--- config.mk ---
export PLATFORM = asap7
export DESIGN_NAME = instr_fetch_unit_flat
export DESIGN_NICKNAME = d
export VERILOG_FILES = /design/src/rtl/rv_fetch_pkg.sv /design/src/rtl/instr_fetch_unit_if.sv /design/src/rtl/instr_fetch_unit.sv /design/src/flat_wrapper.sv
export SDC_FILE = /design/constraint.sdc
export NUM_CORES = 1
export LEC_CHECK = 0
export BUFFER_PORTS_ARGS = -buffer_cell BUFx2_ASAP7_75t_R
export CAP_MARGIN = 20
export CORE_ASPECT_RATIO = 0.7
export CORE_MARGIN = 1
export CORE_UTILIZATION = 40
export CORNER = WC
export CTS_BUF_LIST = BUFx16f_ASAP7_75t_R
export DETAILED_ROUTE_END_ITERATION = 7
export GPL_TIMING_DRIVEN = 0
export PLACE_DENSITY = 0.68
export SETUP_SLACK_MARGIN = 10.0
export SYNTH_ARGS = -nofsm -noshare
export SYNTH_HDL_FRONTEND = slang
export SYNTH_SLANG_ARGS = --single-unit
--- constraint.sdc ---
# times in ps, capacitances in fF
create_clock -name clk -period 460 [get_ports clk]
set_input_delay 69 -clock clk [delete_from_list [all_inputs] [get_ports clk]]
set_output_delay 69 -clock clk [all_outputs]
set_load 5 [all_outputs]
--- src/rtl/rv_fetch_pkg.sv ---
// Shared fetch-stage definitions: FSM state encoding, reset/NOP constants and
// RISC-V instruction field slices used by the fetch unit and its neighbours.
package rv_fetch_pkg;

   typedef enum logic [1:0] {
      ST_IDLE = 2'd0,
      ST_REQ  = 2'd1,
      ST_WAIT = 2'd2,
      ST_HOLD = 2'd3
   } fetch_state_e;

   localparam logic [31:0] RESET_PC_DEFAULT  = 32'h0000_0000;
   localparam logic [31:0] NOP_INSTR_DEFAULT = 32'h0000_0013;
   // All-zero word decodes as opcode 0, which the control unit treats as illegal.
   localparam logic [31:0] FAULT_INSTR       = 32'h0000_0000;
   localparam logic [31:0] PC_STEP           = 32'd4;

   localparam int OPCODE_LSB = 0;
   localparam int OPCODE_W   = 7;
   localparam int FUNCT3_LSB = 12;
   localparam int FUNCT3_W   = 3;

   function automatic logic [OPCODE_W-1:0] opcode_of(input logic [31:0] instr);
      return instr[OPCODE_LSB +: OPCODE_W];
   endfunction

   function automatic logic [FUNCT3_W-1:0] funct3_of(input logic [31:0] instr);
      return instr[FUNCT3_LSB +: FUNCT3_W];
   endfunction

   function automatic logic [31:0] word_align(input logic [31:0] addr);
      return {addr[31:2], 2'b00};
   endfunction

endpackage

--- src/rtl/instr_fetch_unit_if.sv ---
// Fetch-unit bus bundle: instruction-memory request/response, redirect input and
// the held-instruction interface towards decode/execute.
interface instr_fetch_unit_if;

   logic        imem_req_valid;
   logic        imem_req_ready;
   logic [31:0] imem_req_addr;
   logic        imem_rsp_valid;
   logic [31:0] imem_rsp_data;
   logic        redirect_valid;
   logic [31:0] redirect_pc;
   logic        dec_ready;
   logic        dec_valid;
   logic [31:0] dec_instr;
   logic [6:0]  dec_opcode;
   logic [2:0]  dec_funct3;
   logic [31:0] dec_pc;
   logic        fetch_fault;

   modport master (
      output imem_req_valid, imem_req_addr,
      output dec_valid, dec_instr, dec_opcode, dec_funct3, dec_pc, fetch_fault,
      input  imem_req_ready, imem_rsp_valid, imem_rsp_data,
      input  redirect_valid, redirect_pc, dec_ready
   );

   modport slave (
      input  imem_req_valid, imem_req_addr,
      input  dec_valid, dec_instr, dec_opcode, dec_funct3, dec_pc, fetch_fault,
      output imem_req_ready, imem_rsp_valid, imem_rsp_data,
      output redirect_valid, redirect_pc, dec_ready
   );

endinterface

--- src/rtl/instr_fetch_unit.sv ---
// Instruction fetch stage: PC, one-outstanding imem read, held instruction for execute.
// Optional FETCH_MISALIGN_TRAP_EN turns misaligned PCs into a held fault instruction.
module instr_fetch_unit
   import rv_fetch_pkg::*;
#(
   parameter logic [31:0] RESET_PC  = RESET_PC_DEFAULT,
   parameter logic [31:0] NOP_INSTR = NOP_INSTR_DEFAULT
) (
   input  logic                clk,
   input  logic                rst_n,
   instr_fetch_unit_if.master  bus
);

`ifdef FETCH_MISALIGN_TRAP_EN
   localparam bit TRAP_EN = 1'b1;
`else
   localparam bit TRAP_EN = 1'b0;
`endif

   fetch_state_e r_state;
   logic [31:0]  r_pc;
   logic [31:0]  r_dec_instr;
   logic [31:0]  r_dec_pc;
   logic         r_kill;
   logic         r_fault;

   logic [31:0]  w_redirect_pc;
   logic         w_misaligned;
   logic         w_req_valid;
   logic         w_req_fire;

   // Without the trap, a redirect target is silently word-aligned.
   assign w_redirect_pc = TRAP_EN ? bus.redirect_pc : word_align(bus.redirect_pc);
   assign w_misaligned  = TRAP_EN && (r_pc[1:0] != 2'b00);
   assign w_req_valid   = (r_state == ST_REQ) && !w_misaligned;
   assign w_req_fire    = w_req_valid && bus.imem_req_ready;

   assign bus.imem_req_valid = w_req_valid;
   assign bus.imem_req_addr  = r_pc;
   assign bus.dec_valid      = (r_state == ST_HOLD);
   assign bus.dec_instr      = r_dec_instr;
   assign bus.dec_opcode     = opcode_of(r_dec_instr);
   assign bus.dec_funct3     = funct3_of(r_dec_instr);
   assign bus.dec_pc         = r_dec_pc;
   assign bus.fetch_fault    = TRAP_EN ? r_fault : 1'b0;

   // NOTE: all state updates use non-blocking assignments so every branch reads
   // the pre-edge values of r_pc/r_kill, regardless of statement order.
   always_ff @(posedge clk or negedge rst_n) begin
      if (!rst_n) begin
         r_state     <= ST_IDLE;
         r_pc        <= RESET_PC;
         r_dec_pc    <= RESET_PC;
         r_dec_instr <= NOP_INSTR;
         r_kill      <= 1'b0;
         r_fault     <= 1'b0;
      end else begin
         case (r_state)
            ST_IDLE: r_state <= ST_REQ;

            ST_REQ: begin
               if (bus.redirect_valid) begin
                  r_pc <= w_redirect_pc;
                  // Old address already handed to memory: its response must be dropped.
                  if (w_req_fire) begin
                     r_kill  <= 1'b1;
                     r_state <= ST_WAIT;
                  end
               end else if (w_misaligned) begin
                  r_dec_instr <= FAULT_INSTR;
                  r_dec_pc    <= r_pc;
                  r_fault     <= 1'b1;
                  r_state     <= ST_HOLD;
               end else if (w_req_fire) begin
                  r_state <= ST_WAIT;
               end
            end

            ST_WAIT: begin
               if (bus.redirect_valid) begin
                  r_pc <= w_redirect_pc;
                  if (bus.imem_rsp_valid) begin
                     r_kill  <= 1'b0;
                     r_state <= ST_REQ;
                  end else begin
                     r_kill <= 1'b1;
                  end
               end else if (bus.imem_rsp_valid) begin
                  if (r_kill) begin
                     r_kill  <= 1'b0;
                     r_state <= ST_REQ;
                  end else begin
                     r_dec_instr <= bus.imem_rsp_data;
                     r_dec_pc    <= r_pc;
                     r_state     <= ST_HOLD;
                  end
               end
            end

            ST_HOLD: begin
               if (bus.redirect_valid) begin
                  r_pc        <= w_redirect_pc;
                  r_dec_instr <= NOP_INSTR;
                  r_fault     <= 1'b0;
                  r_state     <= ST_REQ;
               end else if (bus.dec_ready) begin
                  r_pc    <= r_pc + PC_STEP;
                  r_fault <= 1'b0;
                  r_state <= ST_REQ;
               end
            end

            default: r_state <= ST_IDLE;
         endcase
      end
   end

endmodule
--- src/flat_wrapper.sv ---
// flat-port wrapper written by rule: the top's interface ports become plain ports
module instr_fetch_unit_flat import rv_fetch_pkg::*;
#(
   parameter logic [31:0] RESET_PC  = RESET_PC_DEFAULT,
   parameter logic [31:0] NOP_INSTR = NOP_INSTR_DEFAULT
)
  (clk, rst_n, bus_imem_req_valid, bus_imem_req_addr, bus_dec_valid, bus_dec_instr, bus_dec_opcode, bus_dec_funct3, bus_dec_pc, bus_fetch_fault, bus_imem_req_ready, bus_imem_rsp_valid, bus_imem_rsp_data, bus_redirect_valid, bus_redirect_pc, bus_dec_ready);
  instr_fetch_unit_if bus_i ();
  input  logic clk;
  input  logic rst_n;
  output wire logic [$bits(bus_i.imem_req_valid)-1:0] bus_imem_req_valid;
  output wire logic [$bits(bus_i.imem_req_addr)-1:0] bus_imem_req_addr;
  output wire logic [$bits(bus_i.dec_valid)-1:0] bus_dec_valid;
  output wire logic [$bits(bus_i.dec_instr)-1:0] bus_dec_instr;
  output wire logic [$bits(bus_i.dec_opcode)-1:0] bus_dec_opcode;
  output wire logic [$bits(bus_i.dec_funct3)-1:0] bus_dec_funct3;
  output wire logic [$bits(bus_i.dec_pc)-1:0] bus_dec_pc;
  output wire logic [$bits(bus_i.fetch_fault)-1:0] bus_fetch_fault;
  input wire logic [$bits(bus_i.imem_req_ready)-1:0] bus_imem_req_ready;
  input wire logic [$bits(bus_i.imem_rsp_valid)-1:0] bus_imem_rsp_valid;
  input wire logic [$bits(bus_i.imem_rsp_data)-1:0] bus_imem_rsp_data;
  input wire logic [$bits(bus_i.redirect_valid)-1:0] bus_redirect_valid;
  input wire logic [$bits(bus_i.redirect_pc)-1:0] bus_redirect_pc;
  input wire logic [$bits(bus_i.dec_ready)-1:0] bus_dec_ready;
  assign bus_imem_req_valid = bus_i.imem_req_valid;
  assign bus_imem_req_addr = bus_i.imem_req_addr;
  assign bus_dec_valid = bus_i.dec_valid;
  assign bus_dec_instr = bus_i.dec_instr;
  assign bus_dec_opcode = bus_i.dec_opcode;
  assign bus_dec_funct3 = bus_i.dec_funct3;
  assign bus_dec_pc = bus_i.dec_pc;
  assign bus_fetch_fault = bus_i.fetch_fault;
  assign bus_i.imem_req_ready = bus_imem_req_ready;
  assign bus_i.imem_rsp_valid = bus_imem_rsp_valid;
  assign bus_i.imem_rsp_data = bus_imem_rsp_data;
  assign bus_i.redirect_valid = bus_redirect_valid;
  assign bus_i.redirect_pc = bus_redirect_pc;
  assign bus_i.dec_ready = bus_dec_ready;
  instr_fetch_unit #(.RESET_PC(RESET_PC), .NOP_INSTR(NOP_INSTR)) u_core (.clk(clk), .rst_n(rst_n), .bus(bus_i));
endmodule
==> flow_summary.rst, run 1 <==
.. list-table::
   :header-rows: 1

   * - Metric
     - Value
   * - Cts bufs inserted
     - 9
   * - Die area
     - 248 um2
   * - Worst Hold Launch
     - bus_imem_req_ready
   * - Highest cell delay on the worst timing path
     - around 93 ps
   * - TritonCTS clock tree
     - built
   * - Synth Area per Inst
     - approximately 0.13 um2
   * - Number of warnings issued by yosys
     - 1
   * - Post-DRT Antenna Nets
     - 0
   * - Relative slew slack
     - 64.0%
   * - Number of slew-limit violations in the final report
     - 0
   * - NumNets Final
     - 940
   * - Final critical path time including I/O delays and setup
     - 465 ps
   * - Drt via density
     - 6.73
   * - Static leakage power
     - 1100 nW
   * - Peak fanout along the critical path
     - 10
   * - H-tree levels
     - 3
   * - VDD IR max
     - approximately 0.0063 V
   * - Clock latency on the worst-skew pair
     - 67 ps
   * - Clk Tree Root Cell
     - BUFx16f_ASAP7_75t_R
   * - Detailed placement HPWL
     - 1510 um
   * - Critical Path Most Common Cell
     - OR4x1_ASAP7_75t_R
   * - Fraction of layout cells with a size suffix above 1
     - 39.5%
   * - Floorplan row count
     - 42
   * - Failing checks
     - negative setup slack
   * - Number of cells on the worst reg-to-reg path
     - 7
   * - Slew @ Worst Pin
     - 115 ps
   * - Placed Cells incl. Taps
     - between 900 and 1000
   * - Count of mapped cells out of synthesis
     - 557
   * - Non-filler instance count after layout
     - 959
   * - Routed wire length per instance
     - 2.06 um
   * - First drt pass iteration count
     - 4
   * - Vias in the first global route
     - 5794
   * - Share of the yosys chip area belonging to registers
     - 47.9%
   * - Outcome
     - complete, but fails checks
   * - Crit. Startpoint
     - u_core.bus.imem_req_addr[6]$_DFFE_PN0P_
   * - Max clock buf depth
     - 2
   * - Slowest CP cell
     - DFFASRHQNx1_ASAP7_75t_R
   * - Crit Path Class
     - reg -> reg
   * - Most used flip-flop cell after synthesis
     - DFFASRHQNx1_ASAP7_75t_R
   * - Register-to-register setup slack
     - -5 ps
   * - Maximum frequency from static timing analysis
     - 2150 MHz
   * - Logic depth of the worst setup path including buffers
     - 7
   * - Cell depth of the worst min-delay path
     - 2
   * - Final number of hold-violating endpoints
     - 0
   * - Final global-route overflow total
     - 0
   * - Pwr/cell area
     - roughly 11000 mW/mm2
   * - Diodes inserted
     - 0
   * - First-pass GRT wire length
     - 3040 um
   * - Fraction of synthesized cell area taken by the top area cell type
     - 47.9%
   * - Count of cell types in the netlist
     - 28
   * - Arrival time of the worst setup path
     - 495 ps
   * - Critical path data required time
     - 490 ps
   * - Final Power
     - 1.13 mW
   * - Setup WS post-layout
     - -4.64 ps
   * - Cell taking the most area after synthesis
     - DFFASRHQNx1_ASAP7_75t_R
   * - Die height
     - about 13 um
   * - Width of the die
     - about 18 um
   * - Final worst-path cycle share
     - 101%
   * - Number of max-capacitance violations reported
     - 0
   * - GP Congestion
     - 0.570
   * - R2R Path Start
     - u_core.bus.imem_req_addr[6]$_DFFE_PN0P_
   * - Largest net degree at the start of global routing
     - 37
   * - Endpoint kind of the worst setup timing path
     - flip-flop
   * - DRC violations left
     - 0
   * - Area of the placeable core
     - 185 um2
   * - Final core utilization
     - 55.0%
   * - Cell breakdown of the critical path
     - BUFx6f -> OR4x1 -> OR3x2 -> BUFx4f -> OR4x1 -> AO21x1 -> AOI22x1
   * - IO buf count
     - 171
   * - Top post-synthesis cells by area
     - DFFASRHQNx1_ASAP7_75t_R (48%), AO21x1_ASAP7_75t_R (7.6%), OA21x2_ASAP7_75t_R (6.9%)
   * - Number of setup violations in the final report
     - 4
   * - Netlist area before placement
     - 75.1 um2
   * - Type of element launching the critical path
     - flip-flop
   * - Starting density of the core
     - between 40% and 50%
   * - Critical path buffers and inverters
     - 2
   * - Area added between synthesis and finish
     - 35.4%
   * - Global-route usage over all layers
     - between 9 and 10%
   * - Synth cell count leaders
     - INVx1_ASAP7_75t_R (98), DFFASRHQNx1_ASAP7_75t_R (95), AO21x1_ASAP7_75t_R (65)
   * - # clock sinks
     - 95
   * - Proportion of synthesized flip-flops having asynchronous set or reset
     - 100%
   * - Clk_skew
     - 4.66 ps
   * - Via count
     - roughly 6500
   * - Most repeated cell in the gate-level netlist after synthesis
     - INVx1_ASAP7_75t_R
   * - Delay-heaviest family, CP
     - simple AND/OR/NAND/NOR gates
   * - Total detailed-routing wirelength
     - 1980 um
   * - Unrepaired setup endpoints after global routing
     - true
   * - Clock-pin slew of the registers on the worst-case setup and hold paths
     - between 15 and 20 ps
   * - Number of top-level design ports
     - 179
   * - Min-delay worst type
     - in -> reg
   * - Detailed router's first-iteration violation count
     - 111
   * - Flop and latch count out of synthesis
     - 95
-- worst register-to-register path, stage delays in order, from the launching register on --
cell                     delay [ps]
DFFASRHQNx1_ASAP7_75t_R          93
BUFx6f_ASAP7_75t_R               35
OR4x1_ASAP7_75t_R                66
OR3x2_ASAP7_75t_R                72
BUFx4f_ASAP7_75t_R               45
OR4x1_ASAP7_75t_R                59
AO21x1_ASAP7_75t_R               37
AOI22x1_ASAP7_75t_R              21
-- cell type report --
cell class,instances,area [um2]
well taps,84,2.45
flip-flops and latches,95,36.0
inverters,98,4.30
plain buffers,54,4.53
tie cells,100,4.37
clock buffers,9,2.89
fillers,1107,83.2
multi-input cells,307,30.7
repair buffers,205,16.0
clock inverters,7,0.496
-- power by group --
part | leakage, nW | internal, mW | switching [mW]
Sequential | 209 | 0.267 | 0.0497
Combinational | 824 | 0.245 | 0.381
Clock | 70.7 | 0.109 | 0.0768
Total | 1100 | 0.622 | 0.508
-- cells in the final DEF, fill, tap and decap left out, types with 4 or more instances in the layout --
cell type,instances
OR3x1_ASAP7_75t_R,20
DFFASRHQNx1_ASAP7_75t_R,95
AND3x1_ASAP7_75t_R,35
OR5x1_ASAP7_75t_R,6
INVx1_ASAP7_75t_R,98
BUFx3_ASAP7_75t_R,6
BUFx16f_ASAP7_75t_R,12
AOI22x1_ASAP7_75t_R,17
OAI21x1_ASAP7_75t_R,16
OA21x2_ASAP7_75t_R,51
NAND2x1_ASAP7_75t_R,34
AO22x1_ASAP7_75t_R,4
BUFx4f_ASAP7_75t_R,4
AND2x2_ASAP7_75t_R,5
TIELOx1_ASAP7_75t_R,5
BUFx2_ASAP7_75t_R,236
NOR2x1_ASAP7_75t_R,5
BUFx6f_ASAP7_75t_R,9
OR4x1_ASAP7_75t_R,21
AO21x1_ASAP7_75t_R,65
OR2x2_ASAP7_75t_R,6
TIEHIx1_ASAP7_75t_R,95
OAI22x1_ASAP7_75t_R,6
-- routing by layer --
metal | vias to the layer above | global-route usage, % | wire (um)
M5 | 0 | 3.60 | 111
M3 | 537 | 16.3 | 814
M4 | 126 | 4.25 | 277
M2 | 3420 | 24.4 | 772
M7 | - | 0 | 0
M1 | 2371 | - | -
M6 | 0 | 0 | 0
-- worst paths after layout --
path                                                       endpoint
setup / recovery           u_core.bus.imem_req_addr[28]$_DFFE_PN0P_
hold / removal                        u_core.r_state[0]$_DFFE_PN0P_
setup reg to reg           u_core.bus.imem_req_addr[28]$_DFFE_PN0P_
hold reg to reg                u_core.bus.dec_instr[23]$_DFFE_PN0P_
max in group asynchronous       u_core.bus.dec_instr[0]$_DFFE_PN1P_
min in group asynchronous         u_core.bus.dec_pc[26]$_DFFE_PN0P_
-- state kept, by name, indices dropped and copies added (netlist names) --
name                      cells
u_core.r_kill                 1
u_core.bus.imem_req_addr     30
u_core.r_state                2
u_core.bus.dec_pc            30
u_core.bus.dec_instr         32
-- logic make-up after synthesis --
| family | Yosys count | share of synthesized area [%] |
|---|---|---|
| AOI/OAI and AO/OA | 168 | 23.7 |
| buffers and inverters | 153 | 11.3 |
| and+or+nand+nor | 138 | 16.8 |
| DFF | 95 | 47.9 |
| other | 2 | 0.116 |
| xor gates and xnor gates | 1 | 0.213 |
-- timing repair --
| item | CTS | global route |
|---|---|---|
| setup buffers | 18 | 12 |
| hold buffers | 1 | 0 |
| hold endpoints to repair | 1 | 0 |
| pin swaps | 8 | 10 |
| resized for setup | 22 | 7 |
| setup endpoints to repair | 55 | 50 |
-- metrics by stage --
stage | setup WS [ps] | hold WS, ps | setup TNS (ps) | instance area [um2]
final | -4.64 | 19.6 | -13.7 | 102
after detailed placement | -76.7 | 72.0 | -898 | 95.4
after floorplan | -38.8 | 26.2 | -136 | 79.5
after CTS | -1.11 | 16.6 | -3.49 | 101
after global placement | -77.1 | 91.9 | -938 | 94.4
after global routing | -12.6 | 19.3 | -60.6 | 102
Note: power is estimated with default switching activity, not from simulation.
==> inputs of run 2 (changes only) <==
- SETUP_SLACK_MARGIN: 10.0 -> unset
==> flow_summary.rst, run 2 (synthesized netlist as in run 1, its figures left out) <==
.. list-table::
   :header-rows: 1

   * - Metric
     - Value
   * - Outcome
     - complete, but fails checks (unchanged)
   * - Failing checks
     - negative setup slack (unchanged)
   * - Slew @ Worst Pin
     - 145 ps (was 115 ps)
   * - Crit Path Class
     - reg -> reg (unchanged)
   * - Capturing point of the worst reg2reg path
     - u_core.bus.imem_req_addr[20]$_DFFE_PN0P_ (was u_core.bus.imem_req_addr[28]$_DFFE_PN0P_)
   * - Pwr/cell area
     - 11100 mW/mm2 (about the same)
   * - Placed Cells incl. Taps
     - 912 (was 913)
   * - Floorplan row count
     - 42 (unchanged)
   * - Non-filler instance count after layout
     - 957 (was 959)
   * - Most used routing layer in global routing
     - M2 (unchanged)
   * - Fraction of layout cells with a size suffix above 1
     - 39.5% (about the same)
   * - Via count
     - 6488 (was 6454)
   * - Drt via density
     - 6.78 (was 6.73)
   * - Final worst-path cycle share
     - 100% (was 101%)
   * - Cell depth of the worst min-delay path
     - 2 (unchanged)
   * - Clock latency on the worst-skew pair
     - 69 ps (was 67 ps)
   * - M4 Resource Use GR
     - 3.85% (was 4.25%)
   * - First-pass GRT wire length
     - 3030 um (was 3040 um)
   * - GR Util M3
     - 16.2% (was 16.3%)
   * - Starting density of the core
     - 40.6% (unchanged)
   * - TritonCTS clock tree
     - built (unchanged)
   * - Delay-heaviest family, CP
     - simple AND/OR/NAND/NOR gates (unchanged)
   * - Area of the multi-input gates
     - 30.7 um2 (unchanged)
   * - First drt pass iteration count
     - 4 (unchanged)
   * - Final critical path time including I/O delays and setup
     - 461 ps (was 465 ps)
   * - Largest net degree at the start of global routing
     - 37 (unchanged)
   * - Peak fanout along the critical path
     - 5 (was 10)
   * - CP endpoint
     - u_core.bus.imem_req_addr[20]$_DFFE_PN0P_ (was u_core.bus.imem_req_addr[28]$_DFFE_PN0P_)
   * - Diodes inserted
     - 0 (unchanged)
   * - Slowest CP cell
     - DFFASRHQNx1_ASAP7_75t_R (unchanged)
   * - Detailed placement HPWL
     - 1510 um (about the same)
   * - Static leakage power
     - 1090 nW (was 1100 nW)
   * - Unrepaired setup endpoints after global routing
     - true (unchanged)
   * - Crit. Startpoint
     - u_core.bus.imem_req_addr[2]$_DFFE_PN0P_ (was u_core.bus.imem_req_addr[6]$_DFFE_PN0P_)
   * - Maximum frequency from static timing analysis
     - 2170 MHz (was 2150 MHz)
   * - Most used cells in the layout excluding fill and tap cells
     - BUFx2_ASAP7_75t_R (236), INVx1_ASAP7_75t_R (97), DFFASRHQNx1_ASAP7_75t_R (95), TIEHIx1_ASAP7_75t_R (95), AO21x1_ASAP7_75t_R (65) (was BUFx2_ASAP7_75t_R (236), INVx1_ASAP7_75t_R (98), DFFASRHQNx1_ASAP7_75t_R (95), TIEHIx1_ASAP7_75t_R (95), AO21x1_ASAP7_75t_R (65))
   * - R2R Path Start
     - u_core.bus.imem_req_addr[2]$_DFFE_PN0P_ (was u_core.bus.imem_req_addr[6]$_DFFE_PN0P_)
   * - Die area
     - 248 um2 (unchanged)
   * - Final design instance area without fill
     - 101 um2 (was 102 um2)
   * - Area added between synthesis and finish
     - 35.0% (was 35.4%)
   * - Area of the placeable core
     - 185 um2 (unchanged)
   * - Detailed router's first-iteration violation count
     - 117 (was 111)
   * - Total detailed-routing wirelength
     - 1990 um (was 1980 um)
   * - FF/Latch Area
     - 36.0 um2 (unchanged)
   * - Final global-route overflow total
     - 0 (unchanged)
   * - Post-DRT Antenna Nets
     - 0 (unchanged)
   * - Max clock buf depth
     - 2 (unchanged)
   * - Arrival time of the worst setup path
     - 491 ps (was 495 ps)
   * - Clk_skew
     - 6.62 ps (was 4.66 ps)
   * - Die height
     - 13.5 um (unchanged)
   * - Setup WS post-layout
     - -1.18 ps (was -4.64 ps)
   * - Critical path data required time
     - 489 ps (was 490 ps)
   * - Final number of hold-violating endpoints
     - 0 (unchanged)
   * - Register-to-register setup slack
     - -1 ps (was -5 ps)
   * - DRC violations left
     - 0 (unchanged)
   * - Clock-pin slew of the registers on the worst-case setup and hold paths
     - 18 ps (about the same)
   * - Clk Tree Root Cell
     - BUFx16f_ASAP7_75t_R (unchanged)
   * - Type of element launching the critical path
     - flip-flop (unchanged)
   * - Cell breakdown of the critical path
     - OR4x1 -> BUFx6f -> OR3x2 -> BUFx6f -> OR4x1 -> AO21x1 -> AOI22x1 (was BUFx6f -> OR4x1 -> OR3x2 -> BUFx4f -> OR4x1 -> AO21x1 -> AOI22x1)
   * - Number of top-level design ports
     - 179 (unchanged)
   * - Number of setup violations in the final report
     - 1 (was 4)
   * - Endpoint kind of the worst setup timing path
     - flip-flop (unchanged)
   * - Leading cell type in the layout, fill and taps excluded
     - BUFx2_ASAP7_75t_R (unchanged)
   * - VDD IR max
     - 0.00644 V (was 0.00632 V)
   * - Logic depth of the worst setup path including buffers
     - 7 (unchanged)
   * - Width of the die
     - 18.4 um (unchanged)
   * - Relative slew slack
     - 54.8% (was 64.0%)
   * - IO buf count
     - 171 (unchanged)
   * - H-tree levels
     - 3 (unchanged)
   * - Highest cell delay on the worst timing path
     - 98 ps (was 93 ps)
   * - Number of cells on the worst reg-to-reg path
     - 7 (unchanged)
   * - Number of max-capacitance violations reported
     - 0 (unchanged)
   * - NumNets Final
     - 938 (was 940)
   * - Number of slew-limit violations in the final report
     - 0 (unchanged)
   * - Cts bufs inserted
     - 9 (unchanged)
   * - Fill cell count
     - 1092 (was 1107)
   * - Routed wire length per instance
     - 2.07 um (was 2.06 um)
   * - Vias in the first global route
     - 5856 (was 5794)
   * - Min-delay worst type
     - in -> reg (unchanged)
   * - Global-route usage over all layers
     - 9.70% (was 9.76%)
   * - # clock sinks
     - 95 (unchanged)
   * - Critical path buffers and inverters
     - 2 (unchanged)
   * - M2 routing resource usage after global routing
     - 24.3% (was 24.4%)
   * - GP Congestion
     - 0.575 (was 0.570)
   * - Max reg flops
     - 32 (unchanged)
   * - Instance area at placement
     - 95.1 um2 (was 95.4 um2)
-- run 2: changes by cell type in the layout (fill, tap and decap cells not counted), sizes merged --
cell / change
INV: -1
BUF: -2
CKINVDC: +1
-- run 2: worst min path at each step --
stage | to | start | slack, ps
final | u_core.r_state[0]$_DFFE_PN0P_ | bus_imem_req_ready | 21
after global routing | u_core.r_state[0]$_DFFE_PN0P_ | bus_imem_req_ready | 18
after CTS | u_core.r_state[0]$_DFFE_PN0P_ | bus_imem_req_ready | 18
after detailed placement | u_core.r_state[0]$_DFFE_PN0P_ | bus_imem_req_ready | 93
after global placement | u_core.r_state[0]$_DFFE_PN0P_ | bus_imem_req_ready | 92
after floorplan | u_core.bus.dec_instr[0]$_DFFE_PN1P_ | rst_n | 26
-- run 2: final cells by class --
cell class                      count  area share [%]
Tie cell                          100            4.31
Buffer                             53            4.31
Clock inverter                      7           0.762
Clock buffer                        9            2.85
Inverter                           98            4.24
Timing Repair Buffer              204            15.4
Multi-Input combinational cell    307            30.2
Sequential cell                    95            35.5
Tap cell                           84            2.41
-- run 2: metrics by stage --
step / hold WS (ps) / util [%] / setup TNS, ps / worst slack (ps) / power (mW)
after floorplan: 26.2 / - / -136 / -38.8 / 0.763
after global placement: 91.8 / 51.1 / -944 / -78.2 / 0.916
after detailed placement: 93.3 / 51.4 / -945 / -77.7 / 0.918
after CTS: 17.9 / 54.2 / -7.01 / -2.91 / 1.13
after global routing: 18.5 / 54.8 / -19.8 / -8.37 / 1.17
final: 21.0 / 54.8 / -1.18 / -1.18 / 1.13
-- run 2: timing repair --
| action | CTS | global route |
|---|---|---|
| cloned | 0 | 1 |
| setup buffers | 17 | 13 |
| hold endpoints to repair | 0 | 0 |
| hold buffers | 0 | 0 |
| resized for setup | 16 | 9 |
| setup endpoints to repair | 29 | 28 |
| pin swaps | 6 | 10 |
-- run 2: routing by layer --
metal  wire length, um  part of all wire, %
M7                   0                    0
M6                   0                    0
M5                 113                  5.7
M4                 252                   13
M3                 813                   41
M2                 805                   41
-- run 2: worst reg2reg max path: stages (launching register included) --
cell	delay (ps)
DFFASRHQNx1_ASAP7_75t_R	98
OR4x1_ASAP7_75t_R	66
BUFx6f_ASAP7_75t_R	32
OR3x2_ASAP7_75t_R	66
BUFx6f_ASAP7_75t_R	38
OR4x1_ASAP7_75t_R	62
AO21x1_ASAP7_75t_R	39
AOI22x1_ASAP7_75t_R	22
-- run 2: power breakdown --
part	internal (mW)	switching, mW
Clock	0.110	0.0790
Combinational	0.242	0.380
Sequential	0.267	0.0511
Total	0.620	0.510
